## src/rtl/sdi_rx_pkg.sv

```systemverilog
// Shared types and defaults for the serial sample receiver.
package sdi_rx_pkg;

    localparam int OVERSAMPLE_DEF = 16;
    localparam int GAP_BITS_DEF   = 32;
    localparam int FRAME_BYTES    = 6;

    typedef enum logic [1:0] {
        RX_IDLE,
        RX_START,
        RX_DATA,
        RX_STOP
    } rx_state_t;

    typedef enum logic [2:0] {
        FR_CMSB,
        FR_CLSB,
        FR_IMSB,
        FR_ILSB,
        FR_QMSB,
        FR_QLSB
    } frame_state_t;

    function automatic frame_state_t next_frame_state(input frame_state_t s);
        case (s)
            FR_CMSB: return FR_CLSB;
            FR_CLSB: return FR_IMSB;
            FR_IMSB: return FR_ILSB;
            FR_ILSB: return FR_QMSB;
            FR_QMSB: return FR_QLSB;
            default: return FR_CMSB;
        endcase
    endfunction

endpackage

```

## src/rtl/sdi_rx_uart.sv

```systemverilog
// 8N1 oversampling byte receiver with synchronizer, tick generator and glitch reject.
module uart_rx
    import sdi_rx_pkg::*;
#(
    parameter int OVERSAMPLE = OVERSAMPLE_DEF
) (
    input  logic        clk,
    input  logic        reset,
    input  logic        enable,
    input  logic [15:0] baud_div,
    input  logic        sdi_in,
    output logic        tick,
    output logic        start_edge,
    output logic        rx_idle,
    output logic        byte_valid,
    output logic [7:0]  byte_data,
    output logic        framing_error
);

    localparam int OS_W = (OVERSAMPLE > 2) ? $clog2(OVERSAMPLE) : 1;
    localparam logic [OS_W-1:0] OS_HALF = OS_W'(OVERSAMPLE / 2 - 1);
    localparam logic [OS_W-1:0] OS_LAST = OS_W'(OVERSAMPLE - 1);

    logic            sync1, sync2, sync_d;
    logic [15:0]     tick_cnt;
    rx_state_t       state;
    logic [OS_W-1:0] os_cnt;
    logic [2:0]      bit_idx;
    logic [7:0]      shift;
    logic            break_wait;

    assign tick       = (tick_cnt == 16'd0);
    assign rx_idle    = (state == RX_IDLE);
    assign start_edge = enable && rx_idle && sync_d && !sync2;
    assign byte_data  = shift;

    // NOTE: every flop here uses <= so all registers see pre-edge values; blocking would chain the synchronizer into one stage.
    always_ff @(posedge clk or negedge reset) begin
        if (!reset) begin
            sync1  <= 1'b1;
            sync2  <= 1'b1;
            sync_d <= 1'b1;
        end else begin
            sync1  <= sdi_in;
            sync2  <= sync1;
            sync_d <= sync2;
        end
    end

    // Reloading on the start edge puts every later tick a whole number of periods after it.
    always_ff @(posedge clk or negedge reset) begin
        if (!reset)
            tick_cnt <= 16'd0;
        else if (start_edge || tick)
            tick_cnt <= baud_div;
        else
            tick_cnt <= tick_cnt - 16'd1;
    end

    always_ff @(posedge clk or negedge reset) begin
        if (!reset) begin
            state         <= RX_IDLE;
            os_cnt        <= '0;
            bit_idx       <= 3'd0;
            shift         <= 8'd0;
            break_wait    <= 1'b0;
            byte_valid    <= 1'b0;
            framing_error <= 1'b0;
        end else begin
            byte_valid    <= 1'b0;
            framing_error <= 1'b0;
            if (!enable) begin
                state      <= RX_IDLE;
                os_cnt     <= '0;
                bit_idx    <= 3'd0;
                break_wait <= 1'b0;
            end else begin
                case (state)
                    RX_IDLE: begin
                        if (start_edge) begin
                            state  <= RX_START;
                            os_cnt <= '0;
                        end
                    end
                    RX_START: begin
                        if (tick) begin
                            if (os_cnt == OS_HALF) begin
                                os_cnt  <= '0;
                                bit_idx <= 3'd0;
                                state   <= sync2 ? RX_IDLE : RX_DATA;
                            end else begin
                                os_cnt <= os_cnt + 1'b1;
                            end
                        end
                    end
                    RX_DATA: begin
                        if (tick) begin
                            if (os_cnt == OS_LAST) begin
                                os_cnt  <= '0;
                                shift   <= {sync2, shift[7:1]};
                                bit_idx <= bit_idx + 3'd1;
                                if (bit_idx == 3'd7)
                                    state <= RX_STOP;
                            end else begin
                                os_cnt <= os_cnt + 1'b1;
                            end
                        end
                    end
                    RX_STOP: begin
                        if (break_wait) begin
                            // A low stop bit means a break; rearm only once the line is idle again.
                            if (sync2) begin
                                break_wait <= 1'b0;
                                state      <= RX_IDLE;
                            end
                        end else if (tick) begin
                            if (os_cnt == OS_LAST) begin
                                os_cnt <= '0;
                                if (sync2) begin
                                    byte_valid <= 1'b1;
                                    state      <= RX_IDLE;
                                end else begin
                                    framing_error <= 1'b1;
                                    break_wait    <= 1'b1;
                                end
                            end else begin
                                os_cnt <= os_cnt + 1'b1;
                            end
                        end
                    end
                    default: state <= RX_IDLE;
                endcase
            end
        end
    end

endmodule

```

## src/rtl/sdi_rx.sv

```systemverilog
// Serial I/Q sample receiver: byte receiver, gap timer, six-byte frame assembler and error counter.
module sdi_rx
    import sdi_rx_pkg::*;
#(
    parameter int OVERSAMPLE = OVERSAMPLE_DEF,
    parameter int GAP_BITS   = GAP_BITS_DEF
) (
    input  logic        clk,
    input  logic        reset,
    input  logic        enable,
    input  logic [15:0] baudDiv,
    input  logic        sdiIn,
    output logic        sampleValid,
    output logic [15:0] iSym,
    output logic [15:0] qSym,
    output logic [15:0] sampleCount,
    output logic        seqError,
    output logic        framingError,
    output logic [7:0]  errorCount
);

    localparam int GAP_TICKS = GAP_BITS * OVERSAMPLE;
    localparam int GAP_W     = $clog2(GAP_TICKS + 1);
    localparam int BUF_W     = (FRAME_BYTES - 1) * 8;

    logic             tick, start_edge, rx_idle, byte_valid, rx_framing_error;
    logic [7:0]       byte_data;
    logic [GAP_W-1:0] gap_cnt;
    logic             gap_hit;
    frame_state_t     frame_state;
    logic [BUF_W-1:0] frame_buf;
    logic [15:0]      expected;
    logic [15:0]      rx_count;
    logic             sample_done, seq_mismatch;

    uart_rx #(.OVERSAMPLE(OVERSAMPLE)) u_uart_rx (
        .clk           (clk),
        .reset         (reset),
        .enable        (enable),
        .baud_div      (baudDiv),
        .sdi_in        (sdiIn),
        .tick          (tick),
        .start_edge    (start_edge),
        .rx_idle       (rx_idle),
        .byte_valid    (byte_valid),
        .byte_data     (byte_data),
        .framing_error (rx_framing_error)
    );

    assign framingError = rx_framing_error;
    assign gap_hit      = (gap_cnt == GAP_W'(GAP_TICKS));
    assign rx_count     = frame_buf[BUF_W-1 -: 16];
    assign sample_done  = enable && !gap_hit && !rx_framing_error
                          && byte_valid && (frame_state == FR_QLSB);
    assign seq_mismatch = sample_done && (rx_count != expected);

    // The timer saturates so a long idle line keeps the assembler parked at CMSB.
    always_ff @(posedge clk or negedge reset) begin
        if (!reset)
            gap_cnt <= '0;
        else if (!enable || start_edge)
            gap_cnt <= '0;
        else if (tick && rx_idle && !gap_hit)
            gap_cnt <= gap_cnt + 1'b1;
    end

    // NOTE: the byte buffer is an ordinary register, so it takes the async reset like everything else.
    always_ff @(posedge clk or negedge reset) begin
        if (!reset) begin
            frame_state <= FR_CMSB;
            frame_buf   <= '0;
            expected    <= 16'd0;
            sampleValid <= 1'b0;
            seqError    <= 1'b0;
            iSym        <= 16'd0;
            qSym        <= 16'd0;
            sampleCount <= 16'd0;
        end else begin
            sampleValid <= 1'b0;
            seqError    <= 1'b0;
            if (!enable || gap_hit) begin
                frame_state <= FR_CMSB;
                expected    <= 16'd0;
            end else if (rx_framing_error) begin
                frame_state <= FR_CMSB;
            end else if (byte_valid) begin
                frame_state <= next_frame_state(frame_state);
                if (sample_done) begin
                    sampleValid <= 1'b1;
                    seqError    <= seq_mismatch;
                    sampleCount <= rx_count;
                    iSym        <= frame_buf[23:8];
                    qSym        <= {frame_buf[7:0], byte_data};
                    expected    <= rx_count + 16'd1;
                end else begin
                    frame_buf <= {frame_buf[BUF_W-9:0], byte_data};
                end
            end
        end
    end

    // Simultaneous sequence and framing errors count as one event.
    always_ff @(posedge clk or negedge reset) begin
        if (!reset)
            errorCount <= 8'd0;
        else if ((seq_mismatch || rx_framing_error) && errorCount != 8'hFF)
            errorCount <= errorCount + 8'd1;
    end

endmodule

```

## config.mk

```make
export PLATFORM = asap7
export DESIGN_NAME = sdi_rx
export DESIGN_NICKNAME = d
export VERILOG_FILES = /design/src/rtl/sdi_rx_pkg.sv /design/src/rtl/sdi_rx_uart.sv /design/src/rtl/sdi_rx.sv
export SDC_FILE = /design/constraint.sdc
export NUM_CORES = 1
export LEC_CHECK = 0
export ABC_AREA = 0
export BUFFER_PORTS_ARGS = -buffer_cell BUFx2_ASAP7_75t_R
export CAP_MARGIN = 20
export CORE_MARGIN = 1
export CORE_UTILIZATION = 54
export CORNER = WC
export DETAILED_ROUTE_END_ITERATION = 12
export PLACE_DENSITY = 0.85
export SYNTH_ARGS = -nofsm -noshare
export SYNTH_HDL_FRONTEND = slang
export SYNTH_SLANG_ARGS = --single-unit
```

## constraint.sdc

```tcl
# times in ps, capacitances in fF
create_clock -name clk -period 518 [get_ports clk]
set_clock_uncertainty 15 [all_clocks]
set_input_delay 77.7 -clock clk [delete_from_list [all_inputs] [get_ports clk]]
set_output_delay 77.7 -clock clk [all_outputs]
set_load 5 [all_outputs]
```

## asap7_excerpts/config.mk

```make
# From asap7/config.mk (excerpt)
# A value set with ?= is a default, which the design's own settings replace.
export DONT_USE_CELLS          = *x1p*_ASAP7* *xp*_ASAP7*
export DONT_USE_CELLS          += SDF* ICG*
export PLACE_DENSITY ?= 0.60
export MIN_ROUTING_LAYER       ?= M2
export MIN_CLK_ROUTING_LAYER   ?= M4
export MAX_ROUTING_LAYER       ?= M7
```

## asap7_excerpts/tech.lef

```lef
# From asap7/lef/asap7_tech_1x_201209.lef (excerpt)
LAYER M1
  TYPE ROUTING ;
  DIRECTION VERTICAL ;
  PITCH 0.036 ;
  WIDTH 0.018 ;
END M1
LAYER M2
  TYPE ROUTING ;
  DIRECTION HORIZONTAL ;
  WIDTH 0.018 ;
  PITCH 0.045 0.036 ;
END M2
LAYER M3
  TYPE ROUTING ;
  DIRECTION VERTICAL ;
  PITCH 0.036 ;
  WIDTH 0.018 ;
END M3
LAYER M4
  TYPE ROUTING ;
  DIRECTION HORIZONTAL ;
  PITCH 0.048 ;
  WIDTH 0.024 ;
END M4
LAYER M5
  TYPE ROUTING ;
  DIRECTION VERTICAL ;
  PITCH 0.048 ;
  WIDTH 0.024 ;
END M5
LAYER M6
  TYPE ROUTING ;
  DIRECTION HORIZONTAL ;
  PITCH 0.064 ;
  WIDTH 0.032 ;
END M6
LAYER M7
  TYPE ROUTING ;
  DIRECTION VERTICAL ;
  PITCH 0.064 ;
  WIDTH 0.032 ;
  TYPE ROUTING ;
  DIRECTION VERTICAL ;
END M7
# From asap7/lef/asap7sc7p5t_28_R_1x_220121a.lef (excerpt)
SITE asap7sc7p5t
  CLASS CORE ;
  SIZE 0.054 BY 0.270 ;
END asap7sc7p5t
```

## asap7_excerpts/setRC.tcl

```tcl
# From asap7/setRC.tcl (excerpt)
# Resistance in kohm and capacitance in fF, per um of wire. Final timing uses extracted values instead.
set_layer_rc -layer M2 -resistance 4.62311E-02 -capacitance 1.84542E-01
set_layer_rc -layer M3 -resistance 3.63251E-02 -capacitance 1.53955E-01
set_layer_rc -layer M4 -resistance 2.03083E-02 -capacitance 1.89434E-01
set_layer_rc -layer M5 -resistance 1.93005E-02 -capacitance 1.71593E-01
set_layer_rc -layer M6 -resistance 1.18619E-02 -capacitance 1.76146E-01
set_layer_rc -layer M7 -resistance 1.25311E-02 -capacitance 1.47030E-01
set_wire_rc -signal -resistance 3.23151E-02 -capacitance 1.73323E-01
set_wire_rc -clock -resistance 5.13971E-02 -capacitance 1.44549E-01
```

## asap7_excerpts/cells.lib

```liberty
/* Parts of the Liberty data used for synthesis and timing (excerpt, values as in the source). It
   holds, for a selection of cell families, the type with the most total area after synthesis of run
   1. Some cells of the worst setup path after layout of run 1 are included. Some of that path's
   arcs have their delay table, with only the index points near the path's slews and loads. Where
   several tables fit an arc's edges, the slowest sets its delay; tables that set no delay on this
   path are left out. All files have the units and conditions of the first. Everything else is left
   out. */
/* asap7/lib/NLDM/asap7sc7p5t_AO_RVT_SS_nldm_211120.lib.gz */
library (asap7sc7p5t_AO_RVT_SS_nldm_211120) {
  delay_model : table_lookup;
  capacitive_load_unit (1,ff);
  leakage_power_unit : "1pW";
  time_unit : "1ps";
  voltage_unit : "1V";
  input_threshold_pct_fall : 50;
  input_threshold_pct_rise : 50;
  nom_temperature : 100;
  nom_voltage : 0.63;
  output_threshold_pct_fall : 50;
  output_threshold_pct_rise : 50;
  slew_lower_threshold_pct_fall : 10;
  slew_lower_threshold_pct_rise : 10;
  slew_upper_threshold_pct_fall : 90;
  slew_upper_threshold_pct_rise : 90;
  operating_conditions (PVT_0P63V_100C) {
    process : 1;
    temperature : 100;
    voltage : 0.63;
  }
  cell (AOI21x1_ASAP7_75t_R) {
    area : 0.11664;
    leakage_power () {
      value : 1808.77;
    }
    pin (Y) {
      direction : output;
      function : "(!A1 * !B) + (!A2 * !B)";
      max_capacitance : 23.04;
    }
    pin (A1) {
      direction : input;
      capacitance : 1.02945;
      rise_capacitance : 1.02081;
      fall_capacitance : 1.02945;
    }
    pin (A2) {
      direction : input;
      capacitance : 0.885352;
      rise_capacitance : 0.885352;
      fall_capacitance : 0.883103;
    }
    pin (B) {
      direction : input;
      capacitance : 1.06635;
      rise_capacitance : 1.06635;
      fall_capacitance : 1.06424;
    }
  }
}
/* asap7/lib/NLDM/asap7sc7p5t_INVBUF_RVT_SS_nldm_220122.lib.gz */
library (asap7sc7p5t_INVBUF_RVT_SS_nldm_211120) {
  lu_table_template (delay_template_7x7_x1) {
    variable_1 : input_net_transition;
    variable_2 : total_output_net_capacitance;
  }
  cell (BUFx5_ASAP7_75t_R) {
    area : 0.11664;
    pin (Y) {
      direction : output;
      function : "A";
      max_capacitance : 184.32;
      timing () {
        related_pin : "A";
        timing_sense : positive_unate;
        timing_type : combinational;
        cell_fall (delay_template_7x7_x1) {
          index_1 ("10, 20, 40, 80");
          index_2 ("23.04, 46.08");
          values ( \
            "59.2075, 82.2489", \
            "62.7509, 85.7981", \
            "70.1283, 93.1997", \
            "83.3676, 106.416" \
          );
        }
      }
    }
    pin (A) {
      direction : input;
      capacitance : 0.587514;
      rise_capacitance : 0.58747;
      fall_capacitance : 0.587514;
    }
  }
  cell (INVx5_ASAP7_75t_R) {
    area : 0.10206;
    pin (Y) {
      direction : output;
      function : "!A";
      max_capacitance : 184.32;
      timing () {
        related_pin : "A";
        timing_sense : negative_unate;
        timing_type : combinational;
        cell_fall (delay_template_7x7_x1) {
          index_1 ("40, 80, 160");
          index_2 ("2.88, 5.76, 11.52");
          values ( \
            "15.9376, 21.0654, 28.5784", \
            "21.3861, 28.4184, 39.0966", \
            "28.6579, 38.5267, 53.4455" \
          );
        }
      }
    }
    pin (A) {
      direction : input;
      capacitance : 2.69779;
      rise_capacitance : 2.69779;
      fall_capacitance : 2.69494;
    }
  }
}
/* asap7/lib/NLDM/asap7sc7p5t_OA_RVT_SS_nldm_211120.lib.gz */
library (asap7sc7p5t_OA_RVT_SS_nldm_211120) {
  lu_table_template (delay_template_7x7_x1) {
    variable_1 : input_net_transition;
    variable_2 : total_output_net_capacitance;
  }
  cell (OA21x2_ASAP7_75t_R) {
    area : 0.10206;
    leakage_power () {
      value : 2495.68;
    }
    pin (Y) {
      direction : output;
      function : "(A1 * B) + (A2 * B)";
      max_capacitance : 92.16;
    }
    pin (A1) {
      direction : input;
      capacitance : 0.513005;
      rise_capacitance : 0.508331;
      fall_capacitance : 0.513005;
    }
    pin (A2) {
      direction : input;
      capacitance : 0.542924;
      rise_capacitance : 0.542924;
      fall_capacitance : 0.542145;
    }
    pin (B) {
      direction : input;
      capacitance : 0.531608;
      rise_capacitance : 0.531608;
      fall_capacitance : 0.525547;
    }
  }
  cell (OAI21x1_ASAP7_75t_R) {
    area : 0.11664;
    pin (Y) {
      direction : output;
      function : "(!A1 * !A2) + (!B)";
      max_capacitance : 46.08;
      timing () {
        related_pin : "B";
        timing_sense : negative_unate;
        timing_type : combinational;
        when : "(!A1 * A2)";
        cell_rise (delay_template_7x7_x1) {
          index_1 ("10, 20, 40");
          index_2 ("0.72, 1.44");
          values ( \
            "10.0021, 12.4443", \
            "13.127, 16.0985", \
            "17.3281, 21.4782" \
          );
        }
      }
    }
    pin (A1) {
      direction : input;
      capacitance : 1.02824;
      rise_capacitance : 1.02824;
      fall_capacitance : 1.01848;
    }
    pin (A2) {
      direction : input;
      capacitance : 0.874367;
      rise_capacitance : 0.874367;
      fall_capacitance : 0.872499;
    }
    pin (B) {
      direction : input;
      capacitance : 1.16756;
      rise_capacitance : 1.16664;
      fall_capacitance : 1.16756;
    }
  }
}
/* asap7/lib/NLDM/asap7sc7p5t_SEQ_RVT_SS_nldm_220123.lib */
library (asap7sc7p5t_SEQ_RVT_SS_nldm_220123) {
  cell (DFFASRHQNx1_ASAP7_75t_R) {
    area : 0.37908;
    leakage_power () {
      value : 4004.39;
    }
    pin (QN) {
      direction : output;
      function : "IQN";
      max_capacitance : 46.08;
    }
    pin (CLK) {
      direction : input;
      capacitance : 0.433982;
      rise_capacitance : 0.433982;
      fall_capacitance : 0.433396;
    }
    pin (D) {
      direction : input;
      capacitance : 0.527811;
      rise_capacitance : 0.527811;
      fall_capacitance : 0.521693;
    }
    pin (RESETN) {
      direction : input;
      capacitance : 0.704025;
      rise_capacitance : 0.704025;
      fall_capacitance : 0.701066;
    }
    pin (SETN) {
      direction : input;
      capacitance : 1.02641;
      rise_capacitance : 1.02641;
      fall_capacitance : 1.0259;
    }
    ff (IQN,IQNN) {
      clear : "!SETN";
      clocked_on : "CLK";
      next_state : "!D";
      preset : "!RESETN";
    }
  }
}
/* asap7/lib/NLDM/asap7sc7p5t_SIMPLE_RVT_SS_nldm_211120.lib.gz */
library (asap7sc7p5t_SIMPLE_RVT_SS_nldm_211120) {
  lu_table_template (delay_template_7x7_x1) {
    variable_1 : input_net_transition;
    variable_2 : total_output_net_capacitance;
  }
  cell (AND4x1_ASAP7_75t_R) {
    area : 0.10206;
    pin (Y) {
      direction : output;
      function : "(A * B * C * D)";
      max_capacitance : 46.08;
      timing () {
        related_pin : "A";
        timing_sense : positive_unate;
        timing_type : combinational;
        cell_rise (delay_template_7x7_x1) {
          index_1 ("40, 80, 160");
          index_2 ("0.72, 1.44");
          values ( \
            "48.3751, 54.798", \
            "58.105, 64.7437", \
            "72.2912, 79.0489" \
          );
        }
      }
    }
    pin (A) {
      direction : input;
      capacitance : 0.553061;
      rise_capacitance : 0.552403;
      fall_capacitance : 0.553061;
    }
    pin (B) {
      direction : input;
      capacitance : 0.510941;
      rise_capacitance : 0.510941;
      fall_capacitance : 0.502132;
    }
    pin (C) {
      direction : input;
      capacitance : 0.507309;
      rise_capacitance : 0.507309;
      fall_capacitance : 0.496968;
    }
    pin (D) {
      direction : input;
      capacitance : 0.526481;
      rise_capacitance : 0.526481;
      fall_capacitance : 0.514802;
    }
  }
  cell (NAND2x1_ASAP7_75t_R) {
    area : 0.08748;
    leakage_power () {
      value : 1019.9;
    }
    pin (Y) {
      direction : output;
      function : "(!A) + (!B)";
      max_capacitance : 46.08;
    }
    pin (A) {
      direction : input;
      capacitance : 0.924899;
      rise_capacitance : 0.924899;
      fall_capacitance : 0.89242;
    }
    pin (B) {
      direction : input;
      capacitance : 0.924444;
      rise_capacitance : 0.924352;
      fall_capacitance : 0.924444;
    }
  }
  cell (OR3x1_ASAP7_75t_R) {
    area : 0.08748;
    pin (Y) {
      direction : output;
      function : "(A) + (B) + (C)";
      max_capacitance : 46.08;
      timing () {
        related_pin : "B";
        timing_sense : positive_unate;
        timing_type : combinational;
        cell_rise (delay_template_7x7_x1) {
          index_1 ("40, 80");
          index_2 ("2.88, 5.76");
          values ( \
            "45.5107, 64.0723", \
            "53.4886, 72.1507" \
          );
        }
      }
    }
    pin (A) {
      direction : input;
      capacitance : 0.549179;
      rise_capacitance : 0.549179;
      fall_capacitance : 0.548439;
    }
    pin (B) {
      direction : input;
      capacitance : 0.510903;
      rise_capacitance : 0.504309;
      fall_capacitance : 0.510903;
    }
    pin (C) {
      direction : input;
      capacitance : 0.511424;
      rise_capacitance : 0.50249;
      fall_capacitance : 0.511424;
    }
  }
}
```

# Word level (Yosys, flattened, before mapping)
# Index checks and enable logic that the tools add are counted.
[word_totals]
regBits = 166
in_bits = 20
output_inout_bits = 59
word_cells = 150
[op_classes]
addsub = 6
n_eq_ne = 26
mux = 61
bitwise = 3
reduce_logical = 33
[op_table]
columns = ["operator", "count"]
rows = [
  ["16-bit two-way mux", 5],
  ["4-bit two-way mux", 7],
  ["2-bit two-way mux", 12],
  ["3-bit two-way mux", 8],
  ["1-bit two-way mux", 23],
  ["10-bit two-way mux", 2],
  ["16-bit by 1-bit adder with 16-bit output, second input constant", 1],
  ["16-bit logical NOT", 1],
  ["16-bit inequality test", 1],
  ["4-bit case mux with 4 select lines", 1],
  ["16-bit by 1-bit subtractor with 16-bit output, second input constant", 1],
  ["3-bit case mux with 5 select lines", 1],
  ["3-bit inequality test, second input constant", 4],
  ["4-bit AND reduction", 3],
  ["1-bit logical AND", 11],
  ["10-bit by 1-bit adder with 10-bit output, second input constant", 1],
  ["10-bit equality test, second input constant", 1],
  ["3-bit equality test, second input constant", 3],
  ["3-bit by 2-bit inequality test with 1-bit output, second input constant", 3],
  ["8-bit by 1-bit adder with 8-bit output, second input constant", 1],
  ["8-bit inequality test, second input constant", 1],
  ["2-bit case mux with 4 select lines", 1],
  ["8-bit AND reduction", 1],
  ["3-bit by 2-bit equality test with 1-bit output, second input constant", 2],
  ["other kinds (22)", 34],
]

# Longest topological paths before layout
# Gate-level depths: netlist of run 1.
[depth]
word_depth = 11
ltp_mapped = 9
depth_no_buf = 7

# Modules after synthesis
# From an unflattened synthesis of run 1, not the netlist that was laid out.
[unflattened]
hier_cells = 850
hier_area_um2 = 124.455
[modules_own_cells]
columns = ["module", "instances", "cells_each", "area_per_inst_um2", "seq_area_each_um2"]
rows = [
  ["sdi_rx", 1, 619, 91.140, 48.143],
  ["uart_rx", 1, 231, 33.315, 14.784],
]

# Least setup slack after synthesis of run 1
# Ideal clock, no wire load.
[synth_path]
kind = "register -> register"
start = "register gap_cnt[0]"
end = "register expected[11]"
setup_ps = 38.6
arrival_time_ps = 495.5
t_required_ps = 464.4
setup_slack_ps = -31.1
path_stages_with_launch = 10
n_path_buf = 3
synth_period_minus_slack_ps = 549.1
cell_sequence = "DFFASRHQNx1 -> AND4x1 -> AND4x1 -> OR3x1 -> BUFx2 -> INVx1 -> BUFx2 -> BUFx2 -> OR3x1 -> OAI21x1"
[synth_between]
elab_chain_len = 8
elab_cells_between_ends = 12
cone_classes = "2 x eq/ne; 1 x mux; 9 x reduce/logical"
[synth_lines]
columns = ["item", "line_no", "rtl"]
rows = [
  ["from (decl)", "sdi_rx.sv:28", "logic [GAP_W-1:0] gap_cnt;"],
  ["from (signal assigned)", "sdi_rx.sv:64", "gap_cnt <= gap_cnt + 1'b1;"],
  ["10-bit equality test *", "sdi_rx.sv:51", "assign gap_hit = (gap_cnt == GAP_W'(GAP_TICKS));"],
  ["1-bit logical NOT", "sdi_rx.sv:53", "assign sample_done = enable && !gap_hit && !rx_framing_error"],
  ["1-bit logical AND (2 in series)", "sdi_rx.sv:53", ""],
  ["1-bit logical AND (2 in series)", "sdi_rx.sv:54", "&& byte_valid && (frame_state == FR_QLSB);"],
  ["2-bit nonzero test (no source line)", "-", ""],
  ["3-bit AND reduction (no source line)", "-", ""],
  ["to (signal assigned)", "sdi_rx.sv:94", "expected <= rx_count + 16'd1;"],
  ["to (decl)", "sdi_rx.sv:32", "logic [15:0] expected;"],
]
# Mark *: on every way between the ends. The rest lies on a longest branch, timed or not.
# A chain may end at the register's enable or synchronous reset.

# Worst setup path after layout of run 1
[layout_path]
start = "register gap_cnt[2]"
end = "register expected[11]"
# The elaborated chain is that of the path after synthesis.

# The excerpt's cells in the synthesized netlist of run 1
[synth_cell_usage]
columns = ["cell", "count", "total_area_um2"]
rows = [
  ["DFFASRHQNx1", 166, 62.927],
  ["OA21x2", 66, 6.736],
  ["NAND2x1", 75, 6.561],
  ["AOI21x1", 50, 5.832],
  ["OAI21x1", 23, 2.683],
  ["OR3x1", 30, 2.624],
  ["AND4x1", 12, 1.225],
  ["other types (21)", 389, 32.995],
  ["all cells", 811, 121.583],
]

# Slew, load and delay along the final worst setup path of run 1
# Extracted parasitics: loads include the wires, and delays are computed at the effective capacitance, not at the whole load.
[layout_path_start]
kind = "register -> register"
launch_clock_arrival_ps = 122.8
[layout_path_arcs]
columns = ["cell", "arc", "edge_in_out", "input_wire_delay_ps", "input_slew_ps", "fanout", "load_fF", "arc_delay_ps"]
rows = [
  ["DFFASRHQNx1", "CLK to QN", "rise to rise", 0.0, 23.7, 3, 2.54, 100.5],
  ["AND4x1", "A to Y", "rise to rise", 0.4, 58.1, 1, 0.73, 52.8],
  ["AND4x2", "D to Y", "rise to rise", 0.1, 23.4, 6, 4.56, 70.1],
  ["OR3x1", "B to Y", "rise to rise", 0.4, 50.0, 2, 3.47, 51.2],
  ["INVx5", "A to Y", "rise to fall", 0.2, 56.0, 4, 3.79, 19.8],
  ["BUFx5", "A to Y", "fall to fall", 0.3, 21.5, 40, 31.01, 62.0],
  ["OR3x1", "C to Y", "fall to fall", 16.4, 95.9, 1, 1.37, 62.7],
  ["OAI21x1", "B to Y", "fall to rise", 0.1, 27.1, 1, 0.62, 14.1],
]
[layout_path_end]
arrival_time_ps = 574.0
t_required_ps = 588.4
setup_slack_ps = 14.4

==> results of run 1 <==
per-layer routing:
layer	GRT usage [%]	wire length, um	vias up
M1	-	-	3085
M2	21.6	735	4570
M3	21.2	1210	454
M4	2.24	214	53
M5	1.87	37	0
M6	0	0	0
M7	0	0	-
power by group through the flow:
stage	Sequential (uW)	Clock, uW	Combinational (uW)
CTS	277	244	163
global route	280	253	173
detailed placement	283	0	158
floorplan	282	0	128
finish	278	243	164
global placement	282	0	157
cell usage in the layout, fill, tap and decap left out, drive strengths merged, types with 16 or more instances in the layout:
cell type and instances:
XNOR2 18, BUF 193, AO21 31, TIEHI 166, OR3 30, AOI21 50, NOR2 17, OA21 66
OAI21 23, XOR2 19, NAND2 75, OR4 16, DFFASRHQN 166, INV 110, AND2 65, AND3 26
worst max-delay path, delay by kind of cell (launching register included):
family | cells | cell delay, ps
and+or+nand+nor | 4 | 237
AOI/OAI and AO/OA | 1 | 14
buffers and inverters | 2 | 82
DFF | 1 | 101
cells by family (layout without fill, tap and decap cells):
group	after synthesis	count (layout)	share of synthesized area (%)
XOR/XNOR	37	37	4.88
buffers and inverters	155	304	6.98
flip-flops	166	166	51.8
AO/OA/AOI/OAI	197	197	17.5
AND/OR/NAND/NOR	255	255	18.8
other	1	166	0.0360
state kept, by name, summed over array words and instances, names as in the netlist, 2 cells and up:
signal	flops
u_uart_rx.state	2
expected	16
u_uart_rx.bit_idx	3
iSym	16
u_uart_rx.byte_data	8
u_uart_rx.tick_cnt	16
errorCount	8
frame_buf	40
gap_cnt	10
sampleCount	16
qSym	16
frame_state	3
u_uart_rx.os_cnt	4
layout make-up:
type	count	area share, %
sequential	166	43.0
inverter	99	3.00
clock buffer	20	2.52
clock inverter	12	0.955
tie	166	4.96
timing repair buffer	173	9.09
multi-input combinational	489	34.3
tap	110	2.19
how the worst max path moves through the flow:
stage,startpoint,endpoint,slack (ps),cells after the start
2_1_floorplan,frame_buf[26]$_DFFE_PN0P_,expected[14]$_DFFE_PN0P_,-20,8
3_3_place_gp,u_uart_rx.tick_cnt[3]$_DFF_PN0_,gap_cnt[9]$_DFFE_PN0P_,28,7
3_5_place_dp,u_uart_rx.tick_cnt[3]$_DFF_PN0_,gap_cnt[9]$_DFFE_PN0P_,19,7
4_1_cts,u_uart_rx.tick_cnt[3]$_DFF_PN0_,gap_cnt[9]$_DFFE_PN0P_,7,7
5_1_grt,gap_cnt[2]$_DFFE_PN0P_,expected[11]$_DFFE_PN0P_,4,7
6_report,gap_cnt[2]$_DFFE_PN0P_,expected[11]$_DFFE_PN0P_,14,7
repair_timing:
action,4_1_cts,5_1_grt
hold endpoints to repair,88,0
hold buffers,39,0
endpoints found under the setup margin,0,1
stage by stage:
step	instances	total power [uW]
after floorplan	976	410
after global placement	1164	439
after detailed placement	1164	441
after CTS	1235	684
after global routing	1235	706
final	1235	686
==> flow_metrics.tcl, run 1 <==
set metrics [dict create \
    seq_area_frac_synth_pct 51.8 \
    p_int_uw 464 \
    drtIter0Drc 219 \
    grt-ovfl-total 0 \
    synth_common_cells "DFFASRHQNx1 (166), INVx1 (99), NAND2x1 (75)" \
    rr_endpoint "expected[11]$_DFFE_PN0P_" \
    critical_path_class "reg -> reg" \
    ys_seq_elements 166 \
    cts.reportedPaths.clkPinSlew_ps 25 \
    pre_cts_slack_ps 19.3 \
    row_count 55 \
    cpMostUsedCell "OR3x1" \
    fin_ws_ps 14.4 \
    post-route-util_pct 66.0 \
    swShare_pct 32.0 \
    worstHoldEndpoint "u_uart_rx.break_wait$_DFFE_PN0P_" \
    cts_setup_buffers 0 \
    max_slew_margin_pct 35.1 \
    cts_max_level 4 \
    clkSinkCount 166 \
    vias_per_cell 6.61 \
    drive_gt1_share_pct 35.3 \
    pwr-share-clk_pct 35.5 \
    drv_slew 0 \
    core_um2 222 \
    synth_top_area_share_pct 51.8 \
    grt_pass1_vias 7687 \
    avgSynthCellArea_um2 0.150 \
    die_y_um 17.0 \
    min_from "enable" \
    clock_path_buffers 2 \
    antenna_cells 0 \
    synth_ff_type "DFFASRHQNx1" \
    cts_inserted_buffers 17 \
    seq_power_share_pct 40.6 \
    maxCapViolations 0 \
    hold_depth 3 \
    synthesis.area_um2 122 \
    hold_viol_final 0 \
    multi_input_area_um2 50.3 \
    crit_fanout 40 \
    final.period_utilization_pct 97.2 \
    fmax_mhz 1990 \
    ys_types 28 \
    initial_core_util_pct 54.7 \
    reg2reg_depth 7 \
    fillers 1063 \
    detail_route.wl_per_cell_um 1.78 \
    dp_hpwl_um 1580 \
    ant_nets 0 \
    vias 8162 \
    seq_area_um2 62.9 \
    post_dp_cell_area_um2 138 \
    combPwrFrac_pct 24.0 \
    p_leak_uw 1.55 \
    synth_most_common_cell "DFFASRHQNx1" \
    die-area_um2 289 \
    worst-r2r-setup-slack_ps 14 \
    gp_congestion 0.575 \
    cp-end-kind "flop" \
    r2r-start "gap_cnt[2]$_DFFE_PN0P_" \
    worst_pin_slew_ps 208 \
    vdd_drop_max_mv 1.80 \
    synth_top_area_cell "DFFASRHQNx1" \
    chipWidth_um 17.0 \
    grt_setup_unrepaired "no" \
    start_kind "flop" \
    wl_um 2190 \
    ys_async_sr_fraction_pct 100 \
    grt_max_degree 69 \
    layout.nets 1132 \
    fin_tns_setup_ps 0 \
    port_buffers 78 \
    arrival_ps 574 \
    p_per_area_nw_per_um2 4680 \
    worstPathRequired_ps 588 \
    min_path_type "in -> reg" \
    cts_tree "built" \
    root_buffer "BUFx4" \
    crit_chain "AND4x1 -> AND4x2 -> OR3x1 -> INVx5 -> BUFx5 -> OR3x1 -> OAI21x1" \
    synth_area_leaders "DFFASRHQNx1 (52%), OA21x2 (5.5%), NAND2x1 (5.4%)" \
    status "completed" \
    detail_route.first_pass.iterations 4 \
    design_area_um2 147 \
    grtUsageTotal_pct 9.62 \
    grt_pass1_wl_um 3640 \
    insertion_delay_ps 125 \
    p_sw_uw 220 \
    fin_hold_ws_ps 14.1 \
    route.detailed.drc 0 \
    io_pins 79 \
    critPathSlowestCell "DFFASRHQNx1" \
    netlist_instances 811 \
    yosysWarnings 1 \
    syn_to_final_growth_pct 20.5 \
    setup_violations 0 \
    finalCriticalPeriod_ps 504 \
    slowest_delay_ps 101 \
]
No activity file was read; power rests on OpenSTA's default activity.
==> run 2: changes to the inputs <==
--- a/config.mk
+++ b/config.mk
@@ -7,12 +7,14 @@
 export LEC_CHECK = 0
 export ABC_AREA = 0
 export BUFFER_PORTS_ARGS = -buffer_cell BUFx2_ASAP7_75t_R
-export CAP_MARGIN = 20
+export CELL_PAD_IN_SITES_DETAIL_PLACEMENT = 0
+export CELL_PAD_IN_SITES_GLOBAL_PLACEMENT = 1
 export CORE_MARGIN = 1
-export CORE_UTILIZATION = 54
+export CORE_UTILIZATION = 45
 export CORNER = WC
 export DETAILED_ROUTE_END_ITERATION = 12
-export PLACE_DENSITY = 0.85
+export PLACE_DENSITY = 0.86
+export SKIP_CTS_REPAIR_TIMING = 1
 export SYNTH_ARGS = -nofsm -noshare
 export SYNTH_HDL_FRONTEND = slang
 export SYNTH_SLANG_ARGS = --single-unit
==> flow_metrics.tcl, run 2 (synthesis gave the netlist of run 1 again) <==
set metrics [dict create \
    status "completed" \
    pre_cts_slack_ps 15.9 \
    drtIter0Drc 154 \
    root_buffer "BUFx4" \
    io_pins 79 \
    slowest_delay_ps 98 \
    largest_reg_flops 40 \
    layout.nets 1145 \
    setup_violations 0 \
    final.period_utilization_pct 97.0 \
    wl_um 2200 \
    die-area_um2 340 \
    detail_route.wl_per_cell_um 1.74 \
    port_buffers 78 \
    clock_path_buffers 2 \
    min_from "baudDiv[14]" \
    fin_cells 1258 \
    design_area_um2 149 \
    reg2reg_depth 7 \
    dp_hpwl_um 1560 \
    post_dp_cell_area_um2 139 \
    cts_inserted_buffers 17 \
    critical_path_class "reg -> reg" \
    worst-r2r-setup-slack_ps 16 \
    layout_commonest_cell "BUFx2" \
    vias_per_cell 6.35 \
    drv_slew 0 \
    route.detailed.drc 0 \
    cts.reportedPaths.clkPinSlew_ps 26 \
    worstPathRequired_ps 595 \
    hold_depth 3 \
    grt_setup_unrepaired "no" \
    syn_to_final_growth_pct 22.1 \
    cp-end-kind "flop" \
    antenna_cells 0 \
    vdd_drop_max_mv 2.25 \
    worstHoldEndpoint "u_uart_rx.tick_cnt[14]$_DFF_PN0_" \
    finalCriticalPeriod_ps 502 \
    grt_pass1_vias 7547 \
    cts_tree "built" \
    fin_hold_ws_ps 11.7 \
    grt_max_degree 71 \
    grtUsageTotal_pct 7.86 \
    crit_fanout 11 \
    drive_gt1_share_pct 35.9 \
    initial_core_util_pct 45.9 \
    r2r-start "gap_cnt[2]$_DFFE_PN0P_" \
    arrival_ps 580 \
    min_path_type "in -> reg" \
    core_um2 265 \
    insertion_delay_ps 127 \
    rr_endpoint "errorCount[4]$_DFFE_PN0P_" \
    critPathSlowestCell "DFFASRHQNx1" \
    vias 7984 \
    p_per_area_nw_per_um2 4750 \
    fin_ws_ps 15.5 \
    crit_chain "AND4x1 -> AND4x2 -> OR3x1 -> INVx5 -> OA21x2 -> OA211x2 -> XNOR2x2" \
    clkSinkCount 166 \
    fmax_mhz 1990 \
    hold_viol_final 0 \
    cts_max_level 4 \
    grt_pass1_wl_um 3570 \
    ant_nets 0 \
    gp_congestion 0.548 \
    row_count 60 \
    max_slew_margin_pct 46.4 \
    detail_route.first_pass.iterations 4 \
    layout_common_cells "BUFx2 (177), DFFASRHQNx1 (166), TIEHIx1 (166), INVx1 (98), NAND2x1 (75)" \
    chipWidth_um 18.4 \
    grt-ovfl-total 0 \
    top_register "frame_buf" \
    die_y_um 18.4 \
    place_inst 1184 \
    start_kind "flop" \
    maxCapViolations 0 \
    p_leak_uw 1.57 \
    worst_pin_slew_ps 171 \
]
run 2: cell types whose count changed in the layout (fill, tap and decap cells not counted), sizes merged:
| cell | before | now |
|---|---|---|
| CKINVDC | 1 | 4 |
| INV | 110 | 106 |
| BUF | 193 | 207 |
run 2: worst max path at each step:
stage | depth (start not counted) | start | to
2_1_floorplan | 8 | frame_buf[26]$_DFFE_PN0P_ | expected[14]$_DFFE_PN0P_
3_3_place_gp | 7 | gap_cnt[1]$_DFFE_PN0P_ | errorCount[3]$_DFFE_PN0P_
3_5_place_dp | 7 | gap_cnt[1]$_DFFE_PN0P_ | errorCount[4]$_DFFE_PN0P_
5_1_grt | 7 | gap_cnt[2]$_DFFE_PN0P_ | errorCount[2]$_DFFE_PN0P_
4_1_cts | 7 | gap_cnt[1]$_DFFE_PN0P_ | errorCount[4]$_DFFE_PN0P_
6_report | 7 | gap_cnt[2]$_DFFE_PN0P_ | errorCount[4]$_DFFE_PN0P_
run 2: report_power, final:
part	total (uW)	leakage, uW	switching (uW)	internal (uW)
logic	164	1.06	82.7	80.1
registers	276	0.410	17.2	259
clock network	266	0.108	122	143
total	706	1.57	222	482
run 2: routing by layer:
metal	track usage [%]	routed length [um]	up-vias
M1	-	-	3111
M2	18.1	850	4469
M3	16.5	1140	344
M4	2.19	161	60
M5	1.70	44	0
M6	0	0	0
M7	0	0	-
run 2: per-stage QoR:
stage                     total power, uW  setup TNS (ps)  util [%]
final                                 706               0      56.0
after detailed placement              441               0      52.5
after global routing                  729               0      56.0
after global placement                439               0      52.5
after CTS                             705               0      54.8
after floorplan                       410           -25.0         -
run 2: final cells by class:
type                            instances  area (um^2)
Multi-Input combinational cell        489         50.1
Sequential cell                       166         62.9
Clock inverter                         11         2.04
Clock buffer                           21         4.18
Inverter                               99         4.39
Tie cell                              166         7.26
Timing Repair Buffer                  186         14.1
Fill cell                            1468          117
Tap cell                              120         3.50
run 2: worst max-delay path, delay by kind of cell (launching register included):
family	cells	cell delay, ps
simple gates	3	171
compound gates	2	109
flops	1	98
xor+xnor	1	44
buf+inv	1	28
==> run 3: changes to the inputs <==
--- a/config.mk
+++ b/config.mk
@@ -5,7 +5,7 @@
 export SDC_FILE = /design/constraint.sdc
 export NUM_CORES = 1
 export LEC_CHECK = 0
-export ABC_AREA = 0
+export ABC_AREA = 1
 export BUFFER_PORTS_ARGS = -buffer_cell BUFx2_ASAP7_75t_R
 export CELL_PAD_IN_SITES_DETAIL_PLACEMENT = 0
 export CELL_PAD_IN_SITES_GLOBAL_PLACEMENT = 1
==> flow_metrics.tcl, run 3 <==
set metrics [dict create \
    fillers 1423 \
    gp_congestion 0.544 \
    synth_most_common_cell "DFFASRHQNx1" \
    detail_route.first_pass.iterations 4 \
    grt_setup_unrepaired "yes" \
    post-route-util_pct 55.3 \
    p_per_area_nw_per_um2 4400 \
    dp_hpwl_um 1600 \
    crit_fanout 23 \
    post_dp_cell_area_um2 144 \
    seq_power_share_pct 37.5 \
    fmax_mhz 2010 \
    synth-simple-area-share_pct 21.8 \
    route.detailed.drc 0 \
    drive_gt1_share_pct 25.4 \
    synth_comb_area_leader "simple AND/OR/NAND/NOR gates" \
    setup_violations 0 \
    die_y_um 18.8 \
    final.period_utilization_pct 96.3 \
    maxCapViolations 0 \
    clkSinkCount 166 \
    p_leak_uw 1.67 \
    synth_xor_xnor_area_share_pct 4.44 \
    largest_reg_flops 40 \
    critPathSlowestCell "DFFASRHQNx1" \
    synth_area_leaders "DFFASRHQNx1 (50%), NOR2x1 (8.2%), AO21x1 (7.7%)" \
    design_area_um2 152 \
    yosysWarnings 1 \
    netlist_instances 862 \
    max_slew_margin_pct 59.7 \
    grt_max_degree 86 \
    layout_common_cells "DFFASRHQNx1 (166), TIEHIx1 (166), BUFx2 (143), INVx1 (133), NOR2x1 (118)" \
    initial_core_util_pct 45.9 \
    synth_top_area_share_pct 49.7 \
    cpMostUsedCell "NAND2x2" \
    die-area_um2 352 \
    worst_pin_slew_ps 129 \
    m3_length_um 1140 \
    grt_pass1_vias 7409 \
    arrival_ps 573 \
    avgSynthCellArea_um2 0.147 \
    p_int_uw 452 \
    cts.reportedPaths.clkPinSlew_ps 25 \
    core_um2 276 \
    combPwrFrac_pct 23.1 \
    drtIter0Drc 231 \
    critical_path_class "reg -> reg" \
    ys_seq_elements 166 \
    cts_max_level 4 \
    crit_chain "NAND2x1 -> NOR3x1 -> AOI21x1 -> NAND2x2 -> NOR2x2 -> NAND2x2 -> BUFx5 -> OR3x1 -> OAI21x1" \
    top_register "frame_buf" \
    ys_async_sr_fraction_pct 100 \
    root_buffer "BUFx4" \
    synthesis.area_um2 127 \
    status "completed" \
    finalCriticalPeriod_ps 499 \
    synth_common_cells "DFFASRHQNx1 (166), INVx1 (133), NOR2x1 (119)" \
    dr_wl_m4_um 161 \
    chipWidth_um 18.8 \
    pwr-share-clk_pct 39.3 \
    cts_inserted_buffers 17 \
    p_sw_uw 218 \
    cts_tree "built" \
    slowest_delay_ps 103 \
    min_path_type "in -> async" \
    detail_route.wl_per_cell_um 1.68 \
    antenna_cells 0 \
    grtUsageTotal_pct 7.81 \
    syn_to_final_growth_pct 20.4 \
    layout.nets 1192 \
    grt_pass1_wl_um 3570 \
    drv_slew 0 \
    start_kind "flop" \
    seq_area_frac_synth_pct 49.7 \
    io_pins 79 \
    grt-ovfl-total 0 \
    synth_top_area_cell "DFFASRHQNx1" \
    cp-end-kind "flop" \
    worstPathRequired_ps 592 \
    vdd_drop_max_mv 1.82 \
    wl_um 2200 \
    hold_viol_final 0 \
    ys_types 38 \
    synth-compound-area-share_pct 16.9 \
    vias_per_cell 6.18 \
    synth_ff_type "DFFASRHQNx1" \
    clock_path_buffers 2 \
    swShare_pct 32.5 \
    row_count 61 \
    port_buffers 78 \
    vias 8075 \
    yosys.area_share.adder_pct 0 \
    ant_nets 0 \
    wl_m2_um 851 \
    insertion_delay_ps 126 \
]
## run 3: cell types whose count changed in the layout (fill, tap and decap cells not counted), sizes merged, moves of 19 or more
| cell | change |
|---|---|
| NOR2 | +107 |
| AO21 | +81 |
| AND2 | -45 |
| OA21 | -40 |
| INV | +39 |
| BUF | -27 |
| AOI21 | -23 |
| OR3 | -19 |
## run 3: through the flow
step / cells / power (uW) / setup WS, ps / hold WS (ps) / TNS (ps)
floorplan: 1027 / 380 / 29.2 / 19.9 / 0
global placement: 1237 / 406 / 20.2 / 56.6 / 0
detailed placement: 1237 / 408 / 9.89 / 57.0 / 0
CTS: 1269 / 670 / 5.91 / -66.3 / 0
global route: 1307 / 694 / -0.910 / 8.95 / -0.910
finish: 1307 / 671 / 19.3 / 13.7 / 0
## run 3: layer usage
| layer | GRT usage [%] | share of wire [%] |
|---|---|---|
| M5 | 1.79 | 2.3 |
| M7 | 0 | 0 |
| M2 | 18.0 | 39 |
| M4 | 2.14 | 7.3 |
| M3 | 16.3 | 52 |
| M6 | 0 | 0 |
## run 3: worst max-delay path, delay by kind of cell, from the launching register on
kind	cells	cell delay [ps]
buffers and inverters	1	61
AND/OR/NAND/NOR	6	216
flip-flops	1	103
AO/OA/AOI/OAI	2	63
## run 3: worst paths after layout
kind / depth (start not counted) / start / slack [ps] / endpoint
setup / recovery: 9 / gap_cnt[2]$_DFFE_PN0P_ / 19 / expected[3]$_DFFE_PN0P_
max in group asynchronous: 5 / reset / 338 / frame_state[1]$_DFFE_PN0P_
min in group clk: 4 / sdiIn / 15 / u_uart_rx.sync1$_DFF_PN1_
setup reg to reg: 9 / gap_cnt[2]$_DFFE_PN0P_ / 19 / expected[3]$_DFFE_PN0P_
hold / removal: 4 / reset / 14 / u_uart_rx.tick_cnt[0]$_DFF_PN0_
hold reg to reg: 1 / u_uart_rx.sync1$_DFF_PN1_ / 57 / u_uart_rx.sync2$_DFF_PN1_
## run 3: cell families (layout without fill, tap and decap cells)
| kind of cell | after synthesis | after routing |
|---|---|---|
| other cells | 1 | 166 |
| flops | 166 | 166 |
| simple gates | 283 | 283 |
| xor+xnor | 35 | 35 |
| buf+inv | 168 | 326 |
| compound gates | 209 | 209 |
## run 3: area by class of cell
type	count	area (um^2)	area share, %
multi-input cells	527	54.7	35.9
clock buffers	22	4.36	2.86
flip-flops and latches	166	62.9	41.3
clock inverters	10	1.21	0.794
repair buffers	158	12.4	8.14
tie cells	166	7.26	4.76
well taps	122	3.56	2.33
inverters	136	6.01	3.94
## run 3: power by group through the flow
stage	clock [uW]	sequential, uW	combinational (uW)
3_5_place_dp	0	257	150
3_3_place_gp	0	257	149
6_report	264	252	155
5_1_grt	276	254	164
2_1_floorplan	0	260	120
4_1_cts	267	252	151
